<file path="src/rtl/vedic_mul8_sequencer_pkg.sv">
// Shared definitions for the 8x8 Vedic multiply sequencer.
// Contents: FSM state codes, datapath widths, the partial-product shift
// table and the tag record that travels beside each in-flight core result.
package vedic_mul8_sequencer_pkg;

    // FSM state encoding (2-bit)
    localparam logic [1:0] ST_IDLE  = 2'd0;
    localparam logic [1:0] ST_ISSUE = 2'd1;
    localparam logic [1:0] ST_DRAIN = 2'd2;
    localparam logic [1:0] ST_DONE  = 2'd3;

    localparam int NIB_W  = 4;
    localparam int PP_W   = 8;
    localparam int PROD_W = 16;
    localparam int SH_W   = 4;

    // Left shift applied to partial product k before accumulation
    localparam logic [SH_W-1:0] SH_K0 = 4'd0;  // AL*BL
    localparam logic [SH_W-1:0] SH_K1 = 4'd4;  // AH*BL
    localparam logic [SH_W-1:0] SH_K2 = 4'd4;  // AL*BH
    localparam logic [SH_W-1:0] SH_K3 = 4'd8;  // AH*BH

    typedef struct packed {
        logic            vld;
        logic [SH_W-1:0] sh;
    } pp_tag_t;

    function automatic logic [SH_W-1:0] pp_shift(input logic [1:0] k);
        logic [SH_W-1:0] s;
        case (k)
            2'd0:    s = SH_K0;
            2'd1:    s = SH_K1;
            2'd2:    s = SH_K2;
            default: s = SH_K3;
        endcase
        return s;
    endfunction

endpackage

</file>
<file path="src/rtl/vedic_mul8_sequencer_pp_accumulator.sv">
// vedic_pp_accumulator: tag pipe plus 16-bit shift-add accumulator.
// Every issue pushes {valid, shift} into a MUL_LAT-deep pipe so the shift
// arrives together with the core result it belongs to.
// Ports:
//   clk_i, rst_i   clock, synchronous active-high reset
//   push_i         a partial product is issued to the core this cycle
//   shift_i        shift amount for that partial product
//   mul_p_i        core result (valid when the oldest tag is valid)
//   clear_i        zero the accumulator (new operation accepted)
//   flush_i        drop all in-flight tags and zero the accumulator
//   acc_o          accumulated product
//   empty_o        no tag remains behind the one emerging this cycle, so the
//                  accumulator is final after this clock edge
module vedic_pp_accumulator
    import vedic_mul8_sequencer_pkg::*;
#(
    parameter int MUL_LAT = 1
) (
    input  logic              clk_i,
    input  logic              rst_i,
    input  logic              push_i,
    input  logic [SH_W-1:0]   shift_i,
    input  logic [PP_W-1:0]   mul_p_i,
    input  logic              clear_i,
    input  logic              flush_i,
    output logic [PROD_W-1:0] acc_o,
    output logic              empty_o
);

    logic              add_en;
    logic [SH_W-1:0]   add_sh;
    logic [PROD_W-1:0] acc_q, acc_d;

    generate
        if (MUL_LAT == 0) begin : g_comb
            // Combinational core: result belongs to the issue in this cycle
            assign add_en  = push_i;
            assign add_sh  = shift_i;
            assign empty_o = 1'b1;
        end else begin : g_pipe
            pp_tag_t [MUL_LAT-1:0] tag_q, tag_d;

            always_comb begin
                tag_d        = '0;
                tag_d[0].vld = push_i;
                tag_d[0].sh  = shift_i;
                for (int i = 1; i < MUL_LAT; i++) tag_d[i] = tag_q[i-1];
            end

            always_ff @(posedge clk_i) begin
                if (rst_i || flush_i) tag_q <= '0;
                else                  tag_q <= tag_d;
            end

            // The last stage is consumed this cycle; only younger stages
            // keep the accumulator from being final.
            always_comb begin
                empty_o = 1'b1;
                for (int i = 0; i < MUL_LAT - 1; i++)
                    if (tag_q[i].vld) empty_o = 1'b0;
            end

            assign add_en = tag_q[MUL_LAT-1].vld;
            assign add_sh = tag_q[MUL_LAT-1].sh;
        end
    endgenerate

    // Max 255*255 = 0xFE01 fits in 16 bits, so no overflow handling
    always_comb begin
        acc_d = clear_i ? '0 : acc_q;
        if (add_en) acc_d = acc_d + (PROD_W'(mul_p_i) << add_sh);
    end

    always_ff @(posedge clk_i) begin
        if (rst_i || flush_i) acc_q <= '0;
        else                  acc_q <= acc_d;
    end

    assign acc_o = acc_q;

endmodule

</file>
<file path="src/rtl/vedic_mul8_sequencer.sv">
// vedic_mul8_sequencer: 8x8 unsigned multiply by time-sharing one external
// 4x4 core. Operands are split into nibbles and the four partial products
// AL*BL, AH*BL, AL*BH, AH*BH are issued one per cycle, then shift-added.
// Ports:
//   clk_i, rst_i                 clock, synchronous active-high reset
//   in_valid_i/in_ready_o        operand handshake, a_i/b_i operands
//   out_valid_o/out_ready_i      product handshake, product_o = a*b
//   busy_o                       FSM not in IDLE
//   mul_issue_o, mul_a_o, mul_b_o  request to the shared core
//   mul_p_i                      core result, MUL_LAT cycles after issue
module vedic_mul8_sequencer
    import vedic_mul8_sequencer_pkg::*;
#(
    parameter int MUL_LAT = 1
) (
    input  logic              clk_i,
    input  logic              rst_i,
    input  logic              in_valid_i,
    output logic              in_ready_o,
    input  logic [7:0]        a_i,
    input  logic [7:0]        b_i,
    output logic              out_valid_o,
    input  logic              out_ready_i,
    output logic [PROD_W-1:0] product_o,
    output logic              busy_o,
    output logic              mul_issue_o,
    output logic [NIB_W-1:0]  mul_a_o,
    output logic [NIB_W-1:0]  mul_b_o,
    input  logic [PP_W-1:0]   mul_p_i
);

    // With a combinational core there is nothing to wait for after k=3
    localparam logic [1:0] ST_AFTER_ISSUE = (MUL_LAT > 0) ? ST_DRAIN : ST_DONE;

    logic [1:0]        state_q, state_d;
    logic [1:0]        k_q, k_d;
    logic [7:0]        a_q, a_d, b_q, b_d;
    logic              accept, issue, acc_empty;
    logic [PROD_W-1:0] acc;

    assign accept = (state_q == ST_IDLE) && in_valid_i;
    assign issue  = (state_q == ST_ISSUE);

    always_comb begin
        state_d = state_q;
        k_d     = k_q;
        a_d     = a_q;
        b_d     = b_q;
        case (state_q)
            ST_IDLE: begin
                if (in_valid_i) begin
                    a_d     = a_i;
                    b_d     = b_i;
                    k_d     = 2'd0;
                    state_d = ST_ISSUE;
                end
            end
            ST_ISSUE: begin
                k_d = k_q + 2'd1;
                if (k_q == 2'd3) state_d = ST_AFTER_ISSUE;
            end
            ST_DRAIN: begin
                if (acc_empty) state_d = ST_DONE;
            end
            default: begin
                if (out_ready_i) state_d = ST_IDLE;
            end
        endcase
    end

    always_ff @(posedge clk_i) begin
        if (rst_i) begin
            state_q <= ST_IDLE;
            k_q     <= 2'd0;
            a_q     <= 8'd0;
            b_q     <= 8'd0;
        end else begin
            state_q <= state_d;
            k_q     <= k_d;
            a_q     <= a_d;
            b_q     <= b_d;
        end
    end

    // k[0] selects the high nibble of a, k[1] the high nibble of b
    assign mul_issue_o = issue;
    assign mul_a_o     = !issue ? '0 : (k_q[0] ? a_q[7:4] : a_q[3:0]);
    assign mul_b_o     = !issue ? '0 : (k_q[1] ? b_q[7:4] : b_q[3:0]);

    vedic_pp_accumulator #(.MUL_LAT(MUL_LAT)) u_acc (
        .clk_i   (clk_i),
        .rst_i   (rst_i),
        .push_i  (issue),
        .shift_i (pp_shift(k_q)),
        .mul_p_i (mul_p_i),
        .clear_i (accept),
        .flush_i (rst_i),
        .acc_o   (acc),
        .empty_o (acc_empty)
    );

    // in_ready must already read 0 in the reset cycle itself
    assign in_ready_o  = (state_q == ST_IDLE) && !rst_i;
    assign busy_o      = (state_q != ST_IDLE);
    assign out_valid_o = (state_q == ST_DONE);
    assign product_o   = out_valid_o ? acc : '0;

endmodule

</file>
<file path="config.mk">
export PLATFORM = ihp-sg13g2
export DESIGN_NAME = vedic_mul8_sequencer
export DESIGN_NICKNAME = d
export VERILOG_FILES = /design/src/rtl/vedic_mul8_sequencer_pkg.sv /design/src/rtl/vedic_mul8_sequencer_pp_accumulator.sv /design/src/rtl/vedic_mul8_sequencer.sv
export SDC_FILE = /design/constraint.sdc
export NUM_CORES = 1
export LEC_CHECK = 0
export ABC_AREA = 1
export BUFFER_PORTS_ARGS = -buffer_cell sg13g2_buf_1
export CORE_MARGIN = 20
export CORE_UTILIZATION = 35
export DETAILED_ROUTE_END_ITERATION = 10
export PLACE_DENSITY = 0.66
export SYNTH_ARGS = -nofsm -noshare
export SYNTH_HDL_FRONTEND = slang
export SYNTH_SLANG_ARGS = --single-unit
</file>
<file path="constraint.sdc">
create_clock -name clk_i -period 1.93 [get_ports clk_i]
set_clock_uncertainty 0.2 [all_clocks]
set_input_delay 0.386 -clock clk_i [delete_from_list [all_inputs] [get_ports clk_i]]
set_output_delay 0.386 -clock clk_i [all_outputs]
set_load 0.01 [all_outputs]
</file>
Word level (Yosys, flattened, before mapping)
Cells that the tools add are included.
{"block": "totals", "elab_cells": 44, "reg_bits": 41, "output_inout_bits": 28, "inputBits": 28}
{"block": "op_classes", "n_addsub": 2, "shifts": 1, "mux": 14, "n_reduce_logical": 12, "eq_ne": 8}
{"cell": "$mux 16", "count": 3}
{"cell": "$add 16x16->16", "count": 1}
{"cell": "$mux 4", "count": 4}
{"cell": "$shl 8x4->16", "count": 1}
{"cell": "$eq 2x2->1 const B", "count": 4}
{"cell": "$mux 2", "count": 4}
{"cell": "$pmux 4 s2", "count": 1}
{"cell": "$pmux 2 s3", "count": 1}
{"cell": "$eq 2x1->1 const B", "count": 2}
{"cell": "$logic_not 2->1", "count": 2}
{"cell": "$pmux 2 s2", "count": 1}
{"cell": "$reduce_and 2->1", "count": 2}
{"cell": "$reduce_bool 2->1", "count": 2}
{"cell": "$reduce_bool 4->1", "count": 1}
{"cell": "$reduce_and 3->1", "count": 1}
{"cell": "$add 2x1->2 const B", "count": 1}
{"cell": "$logic_and 1x1->1", "count": 2}
{"cell": "$ne 2x1->1 const B", "count": 1}
{"cell": "$ne 2x2->1 const B", "count": 1}
{"cell": "$reduce_or 2->1", "count": 1}
{"cell": "$logic_not 1->1", "count": 1}

Depth between registers and ports, before layout
Gate-level depths: netlist of the first run.
{"block": "logic_depth", "depth_word": 5, "depth_mapped": 27, "ltp_nobuf": 26}

Hierarchy
Synthesis of the first run repeated with hierarchy kept, for this count alone.
{"block": "unflattened", "cells_unflattened": 433, "hier_area_um2": 5472.2}
{"mod": "vedic_pp_accumulator", "cells_each": 289, "instances": 1, "seq_area_each_um2": 1028.8, "area_each_um2": 3449.2}
{"mod": "vedic_mul8_sequencer", "cells_each": 144, "instances": 1, "seq_area_each_um2": 979.8, "area_each_um2": 2023.1}

Worst setup path after synthesis of the first run
OpenSTA, ideal clock, no wires.
{"block": "synth_path", "kind": "input to register", "from": "input port mul_p_i[0]", "to": "register u_acc.acc_q[15], in the netlist u_acc.acc_o[15]", "path_slack_ns": -0.189, "stages": 24, "t_arrival_ns": 1.799, "t_required_ns": 1.610, "path_cell_list": "inv_1 > nor3_2 > nand3_1 > o21ai_1 > nand2_1 > nand2_2 > nand3_1 > nand2_2 > nand2_2 > nand2_2 > nand3_1 > nand2_1 > nand3_1 > nand2_2 > nand2_2 > nand2_2 > nand2_2 > nand2_2 > nand2_2 > nand2_2 > nand3_1 > nand2_1 > nand2_1 > nor2b_2"}
{"block": "synth_between", "elab_chain_cells": 3}
{"element": "from (decl)", "line": "vedic_mul8_sequencer.sv:29", "source": "input logic [PP_W-1:0] mul_p_i"}
{"element": "$shl 8x4->16", "line": "vedic_mul8_sequencer_pp_accumulator.sv:71", "source": "if (add_en) acc_d = acc_d + (PROD_W'(mul_p_i) << add_sh);"}
{"element": "$add 16x16->16", "line": "vedic_mul8_sequencer_pp_accumulator.sv:71"}
{"element": "$mux 16", "line": "vedic_mul8_sequencer_pp_accumulator.sv:71"}
{"element": "to (signal assigned)", "line": "vedic_mul8_sequencer_pp_accumulator.sv:75", "source": "if (rst_i || flush_i) acc_q <= '0;"}
{"element": "to (signal assigned)", "line": "vedic_mul8_sequencer_pp_accumulator.sv:76", "source": "else acc_q <= acc_d;"}
{"element": "to (decl)", "line": "vedic_mul8_sequencer_pp_accumulator.sv:32", "source": "logic [PROD_W-1:0] acc_q, acc_d;"}
Every way passes these cells.
A chain may end at the register's enable or synchronous reset.

Final worst setup path of the first run
{"block": "layout_path", "from": "register state_q[0]", "to": "register u_acc.acc_q[15], in the netlist u_acc.acc_o[15]"}
{"block": "layout_between", "elab_chain_cells": 5}
{"element": "from (decl)", "line": "vedic_mul8_sequencer.sv:35", "source": "logic [1:0] state_q, state_d;"}
{"element": "from (signal assigned)", "line": "vedic_mul8_sequencer.sv:78", "source": "state_q <= state_d;"}
{"element": "$logic_not 2->1 (*)", "line": "vedic_mul8_sequencer.sv:41", "source": "assign accept = (state_q == ST_IDLE) && in_valid_i;"}
{"element": "$logic_and 1x1->1 (*)", "line": "vedic_mul8_sequencer.sv:41"}
{"element": "$mux 16 (*)", "line": "vedic_mul8_sequencer_pp_accumulator.sv:70", "source": "acc_d = clear_i ? '0 : acc_q;"}
{"element": "$add 16x16->16", "line": "vedic_mul8_sequencer_pp_accumulator.sv:71"}
{"element": "$mux 16 (*)", "line": "vedic_mul8_sequencer_pp_accumulator.sv:71"}
Mark *: on every way between the ends. The rest lies on a longest branch, timed or not.

==> impl_metrics.json, run 1 <==
{
  "drive_above_1_share_pct": 9.81,
  "routed_wl_mm": 10.8,
  "clock_path_buffers": 2,
  "rsz0062_at_grt": "yes",
  "cts_tree": "built",
  "synthTopCellsByCount": "inv_1, nor2_1, a21oi_1, nand2_1, o21ai_1",
  "synth_top_area_cell": "dfrbpq_1",
  "relSlewSlack_pct": 91.5,
  "power.density_mw_per_mm2": 273,
  "cts_sinks": 39,
  "rows": 30,
  "grtUsagemetal4_pct": 0.130,
  "required_ps": 1840,
  "synth_top_cell_area_share_pct": 39.3,
  "die_w_um": 158,
  "top_usage_layer": "Metal2",
  "grt_pass1_wl_mm": 16.9,
  "r2r_slack_ps": -130,
  "taps": 0,
  "die_area_mm2": 0.0249,
  "portBuffers": 55,
  "synth_seq_area_share_pct": 39.3,
  "post-synth-top-count-cell": "inv_1",
  "core-area_mm2": 0.0133,
  "grt_pass1_vias": 2971,
  "numCtsBuffers": 9,
  "r2r_cells": 25,
  "hold_depth": 2,
  "grt_start_max_net_pins": 9,
  "hpwl_mm": 8.34,
  "cts_root_buf": "buf_4",
  "first_pass_iters": 4,
  "finalSetupViolations": 4,
  "synth_ff_type": "dfrbpq_1",
  "drc": 0,
  "drv_fanout": 0,
  "htree_levels": 3,
  "fin_crit_sh_pct": 107,
  "synth_area_mm2": 0.00486,
  "worstPathArrival_ps": 1970,
  "report.final.slew_viol_count": 0,
  "timing_worst_setup_path_type": "reg -> reg",
  "ant_nets": 0,
  "num_vias": 3014,
  "use_metal3_pct": 9.55,
  "grtUsagemetal2_pct": 14.8,
  "overflow": 0,
  "min-delay-start": "b_q[6]",
  "wl_per_cell_um": 17.0,
  "worstHoldEndpoint": "b_q[6]",
  "min_period_ps": 2060,
  "synth_seq_cells": 39,
  "n_antenna_cell": 0,
  "yosys_warnings": 1,
  "max_freq_ghz": 0.484,
  "start_kind": "flip-flop",
  "io_pins": 56,
  "drv_cap": 0,
  "place_ws_ps": -354,
  "wl_metal4_um": 366,
  "crit_fanout": 5,
  "drt-metal2-wl_mm": 5.87,
  "drt_iter0_drc": 131,
  "r2r-end": "u_acc.acc_o[15]",
  "clk_pin_slew_ps": 40,
  "via_per_inst": 4.77,
  "hold_class": "reg -> reg",
  "rr_startpoint": "state_q[0]",
  "final-hold-violation-count": 0,
  "syn_inst": 397,
  "p_leak_nw": 433,
  "area_growth_pct": 38.8,
  "violations": "setup timing",
  "worst_slack_ps": -134,
  "synthDistinctLibCells": 25,
  "antenna_found_initial": 0,
  "syn_area_per_cell_um2": 12.3,
  "nets": 661,
  "tightest_slew_ps": 213,
  "run_status": "finished, violations left",
  "grt.total_usage_pct": 5.97,
  "cp-end-kind": "flip-flop",
  "start_util_pct": 36.5,
  "synth_top_cells_by_area": "dfrbpq_1, a21oi_1, nor2_1",
  "routabilityCongestion": 0.521,
  "vdd_drop_max_mv": 5.81,
  "clk_latency_ps": 230,
  "fp.dieH_um": 158,
  "p_total_mw": 1.84,
  "wl_metal3_mm": 4.52
}
-- how the worst max path moves through the flow --
stage               start         endpoint  slack (ps)  cells after the start
2_1_floorplan  mul_p_i[0]  u_acc.acc_o[15]        -160                     24
3_3_place_gp   mul_p_i[0]  u_acc.acc_o[15]        -300                     28
3_5_place_dp   mul_p_i[0]  u_acc.acc_o[15]        -350                     28
4_1_cts        state_q[1]  u_acc.acc_o[15]         -80                     25
5_1_grt        state_q[0]  u_acc.acc_o[15]        -300                     25
6_report       state_q[0]  u_acc.acc_o[15]        -130                     25
-- cell type report --
cell class	count	area (µm²)
fill	837	6590
multi-input combinational	272	2500
sequential	39	1920
timing repair buffer	204	1530
inverter	68	388
tie	39	283
clock buffer	9	131
clock inverter	1	5.44
-- flip-flops by register name (all words and copies together), names as in the netlist --
| register | count |
|---|---|
| u_acc.acc_o | 16 |
| a_q | 8 |
| b_q | 8 |
| k_q | 2 |
| state_q | 2 |
| u_acc.add_sh | 2 |
| u_acc.add_en | 1 |
-- routing by layer --
metal,vias to the layer above,share of wire [%]
Metal5,-,0
Metal4,0,3.4
Metal1,1706,-
Metal3,64,42
Metal2,1244,55
-- critical path, stage by stage, from the launching register on --
cell and delay, ps:
dfrbpq_2 190, nor2_2 70, nand2_2 110, buf_1 110, nand2_2 50, xnor2_1 100
nand2_1 90, nand2_2 60, nand3_1 90, nand2_2 50, nand2_2 50, nand2_2 30
nand3_1 70, nand2_1 50, nand3_1 80, nand2_2 50, nand2_2 50, nand2_2 40
nand2_2 50, nand2_2 40, nand2_2 50, nand2_2 40, nand3_1 70, nand2_1 60
nand2_2 50, nor2b_2 50
-- through the flow --
stage                     std cells  cell area, µm²  utilization (%)  setup TNS (ps)  hold WS, ps
final                           632            6750             50.6            -361         87.9
after global routing            632            6750             50.6           -1200          109
after CTS                       632            6710             50.3            -230         92.7
after floorplan                 435            5160                -            -287         67.5
after global placement          581            6210             46.5           -1130         76.0
after detailed placement        581            6210             46.5           -1370         80.7
-- power breakdown --
| part | switching [mW] | internal [mW] |
|---|---|---|
| Combinational | 0.178 | 0.134 |
| Clock | 0.187 | 0.172 |
| Sequential | 0.0155 | 1.15 |
-- cell families after synthesis --
logic type,synth area share (%)
other,0.149
AOI/OAI and AO/OA,18.5
buffers and inverters,10.8
and+or+nand+nor,27.2
xor gates and xnor gates,4.18
DFF,39.3
-- repair_timing --
item | 4_1_cts | 5_1_grt
endpoints found under the setup margin | 4 | 9
setup buffers | 41 | 9
pin swaps | 3 | 6
resized for setup | 17 | 11
endpoints found under the hold margin | 0 | 0
hold buffers | 0 | 0
cloned | 0 | 0
-- placed cells by master, fill, tap and decap left out, types with 5 or more instances in the layout --
master    netlist  layout
inv_1          67      67
nand2b_1       12      12
nor2_2          1       5
buf_1          14     195
buf_2           1       7
nor3_1          6       5
nand2_1        47      36
a22oi_1         5       5
nor2b_1        12      11
nand2_2        15      26
buf_4           1       9
a21oi_1        47      45
xnor2_1        14      14
tiehi           1      39
dfrbpq_1       39      35
nand3_1        10      10
o21ai_1        43      43
nor2_1         54      50
(Power assumes the default switching activity.)
==> inputs of run 2 (changes only) <==
ABC_AREA = not set   (was 1)
PLACE_DENSITY = 0.65   (was 0.66)
==> run 2 against run 1 <==
- the flow still finishes with violations (setup timing)
- synthesized cell count rose by 12%
- wire length rose by 27%
- core utilization fell by 4.7 points
- sequential share of layout area fell by 2.3 points
- clock power rose by 3%
- critical path type is now in -> reg
- largest cell class unchanged
==> impl_metrics.json, run 2 <==
{
  "run_status": "finished, violations left",
  "violations": "setup timing",
  "io_pins": 56,
  "cp_slowest_cell": "a221oi_1",
  "portBuffers": 55,
  "r2r_cells": 18,
  "grt.total_usage_pct": 6.69,
  "cp-end-kind": "flip-flop",
  "cp_cell_sequence": "buf_16, a22oi_1, buf_1, o21ai_1, nand4_1, nand4_1, o21ai_1, o21ai_1, a22oi_1, buf_2, a221oi_1, nor4_2, a21o_2, nand4_1, a221oi_1, buf_1, and4_1, nor3_2, a21oi_2",
  "synth_top_cell_area_share_pct": 33.0,
  "ant_nets": 0,
  "worstHoldEndpoint": "a_q[0]",
  "final-hold-violation-count": 0,
  "synth_top_area_cell": "dfrbpq_1",
  "synth_comb_area_leader": "simple AND/OR/NAND/NOR gates",
  "final_cell_mix": "buf_1, nand2_1, a21oi_1, nor2_1, tiehi",
  "cts_root_buf": "buf_4",
  "synthTopCellsByCount": "nand2_1, a21oi_1, nor2_1, dfrbpq_1, o21ai_1",
  "antenna_found_initial": 0,
  "synth_ff_type": "dfrbpq_1",
  "drt-metal2-wl_mm": 7.09,
  "clk_latency_ps": 230,
  "synth_simple_gate_area_share_pct": 33.0,
  "numCtsBuffers": 9,
  "rr_startpoint": "u_acc.acc_o[1]",
  "finalSetupViolations": 11,
  "via_per_inst": 5.38,
  "cts_tree": "built",
  "clk_pin_slew_ps": 50,
  "overflow": 0,
  "grt_pass1_vias": 3596,
  "register_area_mm2": 0.00191,
  "routed_wl_mm": 13.7,
  "synth_seq_area_share_pct": 33.0,
  "startpoint": "mul_p_i[1]",
  "clock_path_buffers": 2,
  "taps": 0,
  "path_buf_inv": 4,
  "muxShareOfSynthArea_pct": 2.89,
  "report.final.slew_viol_count": 0,
  "relSlewSlack_pct": 89.5,
  "drive_above_1_share_pct": 7.31,
  "synth_area_mm2": 0.00578,
  "post-synth-top-count-cell": "nand2_1",
  "tightest_slew_ps": 264,
  "yosys_warnings": 1,
  "rsz0062_at_grt": "yes",
  "hpwl_mm": 10.7,
  "min-delay-start": "a_q[0]",
  "fill_cells": 1033,
  "crit_fanout": 4,
  "die_area_mm2": 0.0284,
  "syn_area_per_cell_um2": 13.0,
  "intPower_mw": 1.42,
  "power_switching_uw": 363,
  "fin_crit_sh_pct": 144,
  "wl_per_cell_um": 20.8,
  "core-area_mm2": 0.0160,
  "post_synth_xor_area_fraction_pct": 3.51,
  "synth_top_cells_by_area": "dfrbpq_1, nand2_1, a21oi_1",
  "slowest_delay_ps": 240,
  "wl_metal3_mm": 5.88,
  "grt_start_max_net_pins": 9,
  "p_leak_nw": 562,
  "area_growth_pct": 26.9,
  "timing_worst_setup_path_type": "in -> reg",
  "start_util_pct": 36.2,
  "drv_fanout": 0,
  "multi_input_comb_area_mm2": 0.00339,
  "num_vias": 3536,
  "pwr-share-seq_pct": 64.4,
  "p_sw_share_pct": 20.4,
  "hold_buffers": 0,
  "fp.dieH_um": 169,
  "max_freq_ghz": 0.359,
  "n_antenna_cell": 0,
  "worstPathArrival_ps": 2700,
  "wl_metal4_um": 662,
  "grt_pass1_wl_mm": 22.1,
  "power.density_mw_per_mm2": 243,
  "r2r-end": "u_acc.acc_o[15]",
  "worst_slack_ps": -856,
  "first_pass_iters": 4,
  "drv_cap": 0,
  "cts_sinks": 39,
  "place_ws_ps": -1090,
  "final_common_cell": "buf_1",
  "drc": 0,
  "die_w_um": 169,
  "synth_seq_cells": 39,
  "clkPwrFrac_pct": 20.8,
  "pwr-share-comb_pct": 14.9,
  "synthDistinctLibCells": 37,
  "syn_inst": 446,
  "min_period_ps": 2790,
  "hold_depth": 2,
  "hold_class": "reg -> reg",
  "crit_family": "compound AO/OA/AOI/OAI gates",
  "start_kind": "primary input",
  "required_ps": 1840,
  "placed_area_mm2": 0.00685,
  "fin_area_mm2": 0.00734,
  "synth_compound_area_share_pct": 18.1,
  "nets": 686,
  "largest_reg_flops": 16,
  "htree_levels": 3,
  "routabilityCongestion": 0.525,
  "vdd_drop_max_mv": 3.55,
  "r2r_slack_ps": -840,
  "drt_iter0_drc": 186,
  "rows": 33
}
## run 2: changes by cell type in the layout (fill, tap and decap cells not counted), sizes merged, moves of 5 or more
cell | before | now
inv | 69 | 14
nand2 | 62 | 87
and2 | 0 | 23
o21ai | 43 | 28
nor2 | 55 | 43
a21oi | 48 | 59
nand3 | 10 | 21
mux2 | 0 | 7
a221oi | 0 | 6
a21o | 1 | 6
## run 2: timing repair
item,in CTS,in global routing
resized for setup,17,14
pin swaps,29,31
setup buffers,41,18
endpoints found under the setup margin,9,11
## run 2: stage by stage
step           hold WS, ps  cells  setup TNS [ps]  utilization [%]  power (mW)
2_1_floorplan         74.2    484           -4130                -        1.32
3_3_place_gp          87.2    620           -6040             42.9        1.40
3_5_place_dp          91.5    620           -7330             42.9        1.40
4_1_cts                103    668           -5860             46.1        1.80
5_1_grt                101    657           -7710             45.9        1.86
6_report               100    657           -5360             45.9        1.78
## run 2: worst max path at each step
stage	end	cells past startpoint
6_report	u_acc.acc_o[15]	19
5_1_grt	u_acc.acc_o[15]	17
4_1_cts	u_acc.acc_o[15]	17
3_5_place_dp	u_acc.acc_o[15]	17
3_3_place_gp	u_acc.acc_o[15]	17
2_1_floorplan	u_acc.acc_o[15]	17
## run 2: layout make-up
class | count | area share [%]
multi-input cells | 356 | 46.3
clock inverters | 1 | 0.0742
clock buffers | 9 | 1.78
repair buffers | 200 | 21.0
flip-flops and latches | 39 | 26.1
inverters | 13 | 0.964
tie cells | 39 | 3.86
## run 2: kinds of logic after synthesis
kind of cell	Yosys count
compound gates	107
mux	8
buf+inv	50
flops	39
other cells	1
xor+xnor	14
simple gates	227
## run 2: worst reg2reg max path: cells and delay by family (launching register included)
kind,cells,stage delay (ps)
compound gates,9,1150
simple gates,6,720
buf+inv,3,380
flops,1,200
## run 2: routing by layer
layer / GRT usage (%) / part of all wire, % / vias up
Metal5: 0 / 0.32 / -
Metal1: - / - / 1909
Metal4: 0.161 / 4.8 / 3
Metal2: 17.3 / 52 / 1536
Metal3: 10.2 / 43 / 88
## run 2: power groups by stage
stage	clock network, mW	logic (mW)	registers, mW
5_1_grt	0.419	0.298	1.15
2_1_floorplan	0	0.168	1.15
4_1_cts	0.387	0.267	1.14
3_3_place_gp	0	0.238	1.16
3_5_place_dp	0	0.242	1.16
6_report	0.370	0.264	1.15
==> inputs of run 3 (changes only) <==
CELL_PAD_IN_SITES_DETAIL_PLACEMENT = 2   (was not set)
CELL_PAD_IN_SITES_GLOBAL_PLACEMENT = 2   (was not set)
CORE_MARGIN = 24   (was 20)
CORE_UTILIZATION = 32   (was 35)
PLACE_DENSITY = 0.87   (was 0.65)
==> run 3 against run 2 <==
- the flow still finishes with violations (setup timing)
- clock power rose by 5.9%
- hold slack hardly changed
- global-route usage grew 1.2 points
- design area down 0.62%
- largest cell class unchanged
- sequential cell count did not move
- count of clock-buffer cells in the layout is the same
- die area is 17% higher
- first-iteration DRC count up 13%
- register-to-register slack got worse by 170 ps
- cell count is 0.91% lower
- sequential share of layout area increased by 0.14 points
- critical path type unchanged
- power increased by 2.4%
==> impl_metrics.json, run 3 (synthesis results as in run 2) <==
{
  "run_status": "finished, violations left",
  "violations": "setup timing",
  "use_metal3_pct": 11.0,
  "p_sw_share_pct": 22.6,
  "report.final.slew_viol_count": 0,
  "clock_path_buffers": 2,
  "fp.dieH_um": 182,
  "r2r_cells": 22,
  "tightest_slew_ps": 255,
  "timing_worst_setup_path_type": "in -> reg",
  "grtUsagemetal4_pct": 0.415,
  "hold_depth": 2,
  "final-hold-violation-count": 0,
  "die_area_mm2": 0.0333,
  "fill_cells": 1281,
  "core-area_mm2": 0.0173,
  "first_pass_iters": 4,
  "drive_above_1_share_pct": 8.76,
  "drv_cap": 0,
  "ant_nets": 0,
  "power.density_mw_per_mm2": 250,
  "postLayoutCoreUtil_pct": 42.2,
  "place_ws_ps": -1190,
  "start_util_pct": 33.5,
  "clk_pin_slew_ps": 50,
  "area_growth_pct": 26.1,
  "clk_latency_ps": 240,
  "hpwl_mm": 14.4,
  "vdd_drop_max_mv": 6.96,
  "slowest_delay_ps": 230,
  "die_w_um": 182,
  "p_leak_nw": 625,
  "final_common_cell": "buf_1",
  "grtUsagemetal2_pct": 21.3,
  "crit_family": "compound AO/OA/AOI/OAI gates",
  "nets": 680,
  "routabilityCongestion": 0.510,
  "numCtsBuffers": 9,
  "overflow": 0,
  "drv_fanout": 0,
  "required_ps": 1840,
  "fin_area_mm2": 0.00729,
  "grt_pass1_vias": 3919,
  "clkPwrFrac_pct": 21.5,
  "taps": 0,
  "n_antenna_cell": 0,
  "antenna_found_initial": 0,
  "grt_start_max_net_pins": 9,
  "pwr-share-seq_pct": 62.9,
  "top_usage_layer": "Metal2",
  "relSlewSlack_pct": 89.8,
  "rows": 34,
  "pwr-share-comb_pct": 15.6,
  "intPower_mw": 1.41,
  "power_switching_uw": 412,
  "hold_slack_ps": 100,
  "htree_levels": 3,
  "cts_tree": "built",
  "finalSetupTns_ps": -7450,
  "register_area_mm2": 0.00191,
  "routed_wl_mm": 19.6,
  "grt.total_usage_pct": 7.85,
  "io_pins": 56,
  "multi_input_comb_area_mm2": 0.00341,
  "portBuffers": 55,
  "cp-end-kind": "flip-flop",
  "placed_area_mm2": 0.00685,
  "dp_cells": 619,
  "num_vias": 3761,
  "largest_reg_flops": 16,
  "cp_cell_sequence": "buf_4, a22oi_1, buf_2, buf_1, nor3_2, a22oi_1, o21ai_1, buf_1, a22oi_1, o21ai_1, nand4_1, buf_4, a221oi_1, buf_2, nor4_2, a21o_2, buf_1, nand3_1, nand2_1, buf_2, o21ai_1, nor3_2, a21oi_2",
  "final_cell_mix": "buf_1, nand2_1, a21oi_1, tiehi, dfrbpq_1",
  "via_per_inst": 5.78,
  "hold_class": "reg -> reg",
  "max_freq_ghz": 0.340,
  "cts_root_buf": "buf_4",
  "rsz0062_at_grt": "yes",
  "drt_iter0_drc": 211,
  "start_kind": "primary input",
  "wl_per_cell_um": 30.0,
  "critical_path_depth": 23,
  "crit_fanout": 4,
  "worstPathArrival_ps": 2850,
  "p_total_mw": 1.82,
  "cp_slowest_cell": "o21ai_1",
  "path_buf_inv": 8,
  "drc": 0,
  "worst_slack_ps": -1010,
  "fin_crit_sh_pct": 152,
  "finalSetupViolations": 11,
  "final_cells": 651,
  "hold_buffers": 0,
  "min_period_ps": 2940,
  "grt_pass1_wl_mm": 29.6,
  "cts_sinks": 39
}
run 3: changes by cell type in the layout (fill, tap and decap cells not counted):
cell      before  now
buf_1        188  176
buf_2          9   14
nor2_1        40   37
nor2_2         3    6
buf_4          9   11
buf_16         1    0
dfrbpq_1      37   38
dfrbpq_2       2    1
nand2_1       83   82
nand2_2        4    5
run 3: what timing repair did:
| item | CTS | global route |
|---|---|---|
| setup buffers | 21 | 13 |
| pin swaps | 30 | 29 |
| resized for setup | 13 | 21 |
| setup endpoints to repair | 11 | 25 |
run 3: layout make-up:
type	count	area share [%]
Clock buffer	9	1.79
Clock inverter	1	0.0746
Inverter	13	0.970
Multi-Input combinational cell	356	46.8
Sequential cell	39	26.2
Tie cell	39	3.88
Timing Repair Buffer	194	20.3
run 3: worst paths after layout:
check | start | endpoint | slack, ps
worst min register to register | a_q[0] | a_q[0] | 100
worst min-delay path | a_q[0] | a_q[0] | 100
worst max-delay path | mul_p_i[1] | u_acc.acc_o[15] | -1010
worst max register to register | u_acc.acc_o[1] | u_acc.acc_o[15] | -1010
run 3: worst register-to-register path, stage by stage, from the launching register on:
cell and delay [ps]:
dfrbpq_2 220, a22oi_1 110, buf_2 110, buf_1 80, nor3_2 110, a22oi_1 100
o21ai_1 230, buf_1 130, a22oi_1 90, o21ai_1 90, nand4_1 170, buf_4 130
a221oi_1 140, buf_2 120, nor4_2 50, a21o_2 150, buf_1 70, nand3_1 80
nand2_1 100, buf_2 100, o21ai_1 110, nor3_2 70, a21oi_2 60
run 3: layer usage:
metal | up-vias | routed length [µm]
Metal3 | 95 | 7750
Metal5 | - | 19
Metal1 | 1897 | -
Metal4 | 3 | 664
Metal2 | 1766 | 11100
run 3: power groups by stage:
stage	clock (mW)	combinational, mW	sequential (mW)
global route	0.436	0.316	1.15
finish	0.392	0.284	1.15
CTS	0.401	0.270	1.15
floorplan	0	0.168	1.15
detailed placement	0	0.258	1.16
global placement	0	0.239	1.16
